## config.mk

```make
export PLATFORM = asap7
export DESIGN_NAME = reg_file
export DESIGN_NICKNAME = d
export VERILOG_FILES = /design/src/rtl/reg_file.sv
export SDC_FILE = /design/constraint.sdc
export NUM_CORES = 2
export LEC_CHECK = 0
export CAP_MARGIN = 10
export CORE_MARGIN = 1.5
export CORE_UTILIZATION = 65
export CORNER = BC
export CTS_CLUSTER_DIAMETER = 8
export CTS_CLUSTER_SIZE = 30
export DETAILED_ROUTE_END_ITERATION = 10
export DONT_BUFFER_PORTS = 1
export PLACE_DENSITY = 0.84
export SLEW_MARGIN = 20
export SYNTH_ARGS = -nofsm -noshare
export SYNTH_HDL_FRONTEND = slang
export SYNTH_SLANG_ARGS = --single-unit
```

## constraint.sdc

```tcl
# times in ps, capacitances in fF
create_clock -name clk -period 320 [get_ports clk]
set_input_delay 16 -clock clk [delete_from_list [all_inputs] [get_ports clk]]
set_output_delay 16 -clock clk [all_outputs]
set_load 10 [all_outputs]
```

## src/rtl/reg_file.sv

```systemverilog
// reg_file: MIPS general-purpose register file.
// Two combinational read ports (rs -> ALU srca, rt -> srcb/store data) and one
// synchronous write port fed by writeback. Register $0 always reads zero.
// wr_count counts committed writes (wraps at 16 bits) for debug/perf.
// Optional feature macro: REGFILE_BYPASS_EN -- write-through bypass so a read
// of the index being written in the same cycle returns wd3 instead of the old
// value. Without it, same-cycle reads return the old contents.
// reset is synchronous, active-high, and has priority over we3.

module reg_file #(
    parameter int DATA_W = 32,
    parameter int ADDR_W = 5
) (
    input  logic              clk,
    input  logic              reset,
    input  logic [ADDR_W-1:0] a1,
    input  logic [ADDR_W-1:0] a2,
    input  logic [ADDR_W-1:0] a3,
    input  logic              we3,
    input  logic [DATA_W-1:0] wd3,
    output logic [DATA_W-1:0] rd1,
    output logic [DATA_W-1:0] rd2,
    output logic [15:0]       wr_count
);

    localparam int DEPTH = 2 ** ADDR_W;

    logic [DATA_W-1:0] mem [DEPTH];
    logic              commit;

    // A write commits only outside reset and never to $0.
    assign commit = we3 && !reset && (a3 != '0);

    // Storage update: reset clears every entry, otherwise commit the write.
    always_ff @(posedge clk) begin
        if (reset) begin
            for (int i = 0; i < DEPTH; i++) begin
                mem[i] <= '0;
            end
        end else if (commit) begin
            mem[a3] <= wd3;
        end
    end

    // Committed-write counter, free-running wrap with no overflow flag.
    always_ff @(posedge clk) begin
        if (reset) begin
            wr_count <= '0;
        end else if (commit) begin
            wr_count <= wr_count + 16'd1;
        end
    end

    // Read port 1: zero during reset and for $0, optional same-cycle bypass.
    always_comb begin
        rd1 = '0;
        if (!reset && (a1 != '0)) begin
`ifdef REGFILE_BYPASS_EN
            if (commit && (a1 == a3)) begin
                rd1 = wd3;
            end else begin
                rd1 = mem[a1];
            end
`else
            rd1 = mem[a1];
`endif
        end
    end

    // Read port 2: same rules as port 1, indexed by a2.
    always_comb begin
        rd2 = '0;
        if (!reset && (a2 != '0)) begin
`ifdef REGFILE_BYPASS_EN
            if (commit && (a2 == a3)) begin
                rd2 = wd3;
            end else begin
                rd2 = mem[a2];
            end
`else
            rd2 = mem[a2];
`endif
        end
    end

endmodule

```

; Yosys cells after proc, flatten, opt, wreduce, memory -nomap -nowiden
; Memories as Yosys holds them, arrays and structs flattened.
; Index checks and enable logic that the tools add are counted.
[word_totals]
inputBits = 50
ram_bits = 1024
register_bits = 16
word_cells = 22
mem_count = 1
[classes]
reduce_logical = 9
n_mux = 10
add_sub_neg = 1
[mem_list]
columns = name, words, width, rd, rd_ports_with_merged_regs, wr, line_no
row1 = mem, 32, 32, 2, 0, 32, 28  ; logic [DATA_W-1:0] mem [DEPTH];
[ops]
columns = op, n
row1 = $mux W32, 3
row2 = $reduce_or A32 Y1, 1
row3 = $add A16 B1 Y16 const B, 1
row4 = $reduce_bool A5 Y1, 3
row5 = $mux W1, 6
row6 = $mux W5, 1
row7 = $logic_and A1 B1 Y1, 4
row8 = $logic_not A1 Y1, 1

; Logic depth before layout (Yosys ltp)
[depth]
ltp_word = 8
mapped_depth = 10

; Least setup slack after synthesis
; OpenSTA, ideal clock, no wires.
[synth_timing]
path_type = reg-to-reg
startpoint = register wr_count[1]
endpoint = register wr_count[14]
period_less_slack_ps = 226.0
stages_incl_launch_ff = 8
arrival_ps = 210.9
setup_ps = 15.2
slack_ps = 94.0
cell_sequence = DFFHQNx1 -> OR4x1 -> OR4x1 -> OR4x1 -> BUFx6f -> OR4x1 -> NAND2x1 -> AND3x2
[synth_via]
elab_chain_len = 1
[synth_rtl]
columns = item, line_no
row1 = start: declaration, 23  ; output logic [15:0] wr_count
row2 = start signal: assignment, 50  ; wr_count <= wr_count + 16'd1;
row3 = $add A16 B1 Y16, 50
; No other way between the ends.
; A chain may end at the register's enable or synchronous reset.

; Worst setup path in the final report
[layout_timing]
startpoint = input port a1[1]
endpoint = output port rd1[22]
[layout_via]
elab_chain_len = 3
elab_cells_between_ends = 4
[layout_rtl]
columns = item, line_no
row1 = start: declaration, 16  ; input logic [ADDR_W-1:0] a1,
row2 = branches (longest 2 deep; another with $mem_v2 Z32 W32), --
row3 = $mux W32 (*), 57  ; if (!reset && (a1 != '0)) begin
row4 = end: declaration, 21  ; output logic [DATA_W-1:0] rd1,
; Every way passes the cells marked *.

==> flow_summary_export.csv <==
group,metric,value,unit
routing,drc,0,
power,power_density,12000,nW/um^2
clocking,cts_max_path_buffers,3,
clocking,clk_latency,92,ps
synthesis,synth_seq_cells,1008,
routing,vias,75000,
power,power_frac_clock,0.382,
worst_setup_path,r2r-end,"wr_count[15]",
global_routing,grtUsagem3,0.409,
timing,relSlewSlack,-0.412,
power,p_comb_frac,0.179,
hold_path,min_path_cells,7,
synthesis,syn_nets,7163,
floorplanning,pin_count,130,
power,p_int,7.84,mW
global_routing,grt_pass1_wl,40400,um
finish,diodes,0,
floorplanning,die_height,39.9,um
run_status,outcome,"complete, but fails checks",
power,leakagePower,649,nW
finish,areaGrowthSynthToFinish,5.03,%
floorplanning,dieArea,1590,um^2
worst_setup_path,critPathMaxFanout,134,
global_routing,use_m4,0.107,
global_routing,grt_pass1_vias,62900,
global_routing,grt.busiest_layer,"M2",
power,ir_worst_vdd,10.3,mV
routing,viasPerCell,10.3,
placed_design,routabilityCongestion,0.634,
timing,layout_min_cycle_time,410,ps
run_status,violations,"max-slew violations, negative setup slack",
power,power.share.switching,0.296,
worst_setup_path,arrival,394,ps
worst_setup_path,worst_ep_required_time,304,ps
floorplanning,die_w,39.9,um
floorplanning,core,1350,um^2
synthesis,synth_cells,7113,
floorplanning,placementRows,136,
routing,first_pass_iters,6,
power,p_switching,3.31,mW
worst_setup_path,crit_buf_inv,1,
global_routing,grt_usage,0.210,
power,power_frac_seq,0.439,
finish,multi_input_area,507,um^2
synthesis,ys_seq_area_frac,0.332,
finish,drive_above_1_share,0.405,
finish,n_fill_cell,6427,
power,p_total,11.1,mW
routing,drt-total-wl,29200,um
clocking,cts_buffers,60,
timing,finalCritPeriodShare,1.28,
timing,hold_viol,0,
worst_setup_path,critPathLaunchType,"input port",
timing,rsz0062_at_grt,"yes",
timing,fin_ws,-90.4,ps
worst_setup_path,rrSetupSlack,66,ps
synthesis,yosysWarnings,1,
hold_path,hp-class,"in2reg",
worst_setup_path,slowest_stage,"AND2x2",
clocking,cts_tree,"built",
clocking,clkTransAtPathRegs,20,ps
worst_setup_path,reg2reg_depth,6,
global_routing,overflow,0,
global_routing,grt_max_degree,136,
hold_path,min_from,"wd3[17]",
timing,slew_viol_final,67,
synthesis,netlist_area,884,um^2
worst_setup_path,cp_common_cell,"OA211x2",
worst_setup_path,slowest_delay,74,ps
finish,final_net_count,6968,
timing,finalSetupViolCount,32,
clocking,htree_levels,2,
worst_setup_path,reg2reg_from,"wr_count[1]",
routing,wl_per_cell,4.00,um
placed_design,io_buffer_count,0,
worst_setup_path,path_class,"in2out",
finish,seqCellArea,294,um^2
routing,ant_nets,0,
placed_design,hpwlAfterDp,17600,um
floorplanning,start_util,0.654,
job,cap_viol_max_count,0,
routing,drt_iter0_drc,2411,
clocking,clock-sinks,1008,
timing,whs,3.52,ps
timing,max_slew.worst_pin.slew,452,ps
synthesis,yosysUniqueCellTypes,39,
global_routing,grt.m2_usage,0.439,
timing,skew,5.54,ps
synthesis,synth_area_per_cell,0.124,um^2
worst_setup_path,critPathTopFamily,"simple AND/OR/NAND/NOR gates",
timing,max_clock_freq,2440,MHz
hold_path,hold_path_end,"mem[25][17]",
worst_setup_path,cp_cell_sequence,"AND2x2 > BUFx6f > OA211x2 > OR5x1 > AO21x1 > OA211x2",
worst_setup_path,end_kind,"output port",
clocking,root_buffer,"BUFx8",
-- power groups by stage --
stage          Clock [mW]  Combinational (mW)  Sequential (mW)
6_report             4.26                1.99             4.90
5_1_grt              4.34                2.01             4.89
4_1_cts              4.20                1.91             4.91
3_5_place_dp            0                1.73             5.07
3_3_place_gp            0                1.72             5.06
2_1_floorplan           0                1.57             5.06
-- how the worst max path moves through the flow --
stage	startpoint	end	slack [ps]	cells after the start
after floorplan	wr_count[1]	wr_count[14]	94	7
after global placement	a1[0]	rd1[31]	-93	7
after detailed placement	a1[0]	rd1[31]	-91	8
after CTS	a1[0]	rd1[22]	-3	8
after global routing	a1[1]	rd1[22]	-65	6
final	a1[1]	rd1[22]	-90	6
-- tightest hold or removal path: cells and delay by family --
family,cells,cell delay (ps)
AOI/OAI and AO/OA,1,16
buffers and inverters,6,76
-- cell usage in the layout, fill, tap and decap left out, types with 5 or more instances in the layout --
master,instances
OA211x2,462
BUFx16f,79
BUFx6f,133
OR4x1,10
OA21x2,1054
AO222x2,8
NAND2x2,8
OAI22x1,7
BUFx24,15
AO33x2,11
CKINVDCx5p33,6
AND2x4,10
BUFx2,235
BUFx3,189
AOI22x1,115
DFFHQNx1,1008
INVx1,428
AND2x2,517
NOR2x1,56
OR3x1,200
AND3x1,24
XNOR2x2,6
OR4x2,7
INVx6,5
AO22x1,12
OAI21x1,800
INVx8,5
OR2x2,15
AO21x1,544
AOI221x1,63
NAND2x1,456
BUFx8,8
AO32x1,297
OR5x1,12
AOI21x1,8
AO221x1,97
-- state kept, by name (all words and copies together), names as in the netlist --
register / count
wr_count: 16
mem: 992
-- synth_stat cells (all sizes together) --
cell type,count,area share
AND2,527,0.052
OA21,1054,0.12
OR2,15,0.0015
DFFHQN,1008,0.33
OAI21,800,0.11
AO221,97,0.016
AOI221,63,0.015
AO33,11,0.0018
AND4,4,0.00046
AO32,297,0.039
AND3,28,0.0029
AO22,12,0.0018
XNOR2,8,0.0015
AOI21,8,0.0011
OAI22,7,0.0012
OR3,204,0.020
AOI22,115,0.019
NAND2,464,0.046
BUF,852,0.073
OR4,17,0.0020
AO222,8,0.0016
NOR2,59,0.0059
AO21,544,0.054
INV,437,0.022
OA211,462,0.061
OR5,12,0.0016
-- timing repair --
action | in CTS | in global routing
setup endpoints to repair | 53 | 62
gates cloned | 17 | 7
hold buffers | 233 | 0
pin swaps | 14 | 14
setup buffers | 6 | 5
endpoints found under the hold margin | 1007 | 0
resized for setup | 4 | 21
-- area by class of cell --
| cell class | instances | share of cell area |
|---|---|---|
| Clock inverter | 38 | 0.0108 |
| Sequential cell | 1008 | 0.317 |
| Timing Repair Buffer | 595 | 0.0709 |
| Clock buffer | 73 | 0.0239 |
| Multi-Input combinational cell | 4816 | 0.546 |
| Inverter | 437 | 0.0210 |
| Tap cell | 341 | 0.0107 |
-- per-stage QoR --
stage / setup TNS, ps / cell area [um^2] / utilization / cells / worst slack [ps]
CTS: -4.45 / 925 / 0.684 / 7295 / -2.95
global route: -1568 / 929 / 0.687 / 7308 / -64.6
global placement: -2051 / 869 / 0.643 / 6926 / -93.2
finish: -2283 / 929 / 0.687 / 7308 / -90.4
detailed placement: -2273 / 870 / 0.643 / 6929 / -90.6
floorplan: 0 / 884 / - / 7113 / 94.0
-- logic make-up (layout without fill, tap and decap cells) --
logic type,Yosys count,after routing,share of synthesized area
XOR/XNOR,8,8,0.00148
AND/OR/NAND/NOR,1330,1330,0.133
buffers and inverters,1289,1143,0.0950
flip-flops,1008,1008,0.332
AO/OA/AOI/OAI,3478,3478,0.438
-- layer usage --
metal  part of all wire  wire length [um]  up-vias
M2                 0.25              7240    39200
M4                 0.23              6740     1370
M5                0.062              1800      109
M1                    -                 -    25100
M7              0.00048                14        -
M6               0.0040               116        9
M3                 0.46             13300     9256
No activity file was read; power rests on OpenSTA's default activity.
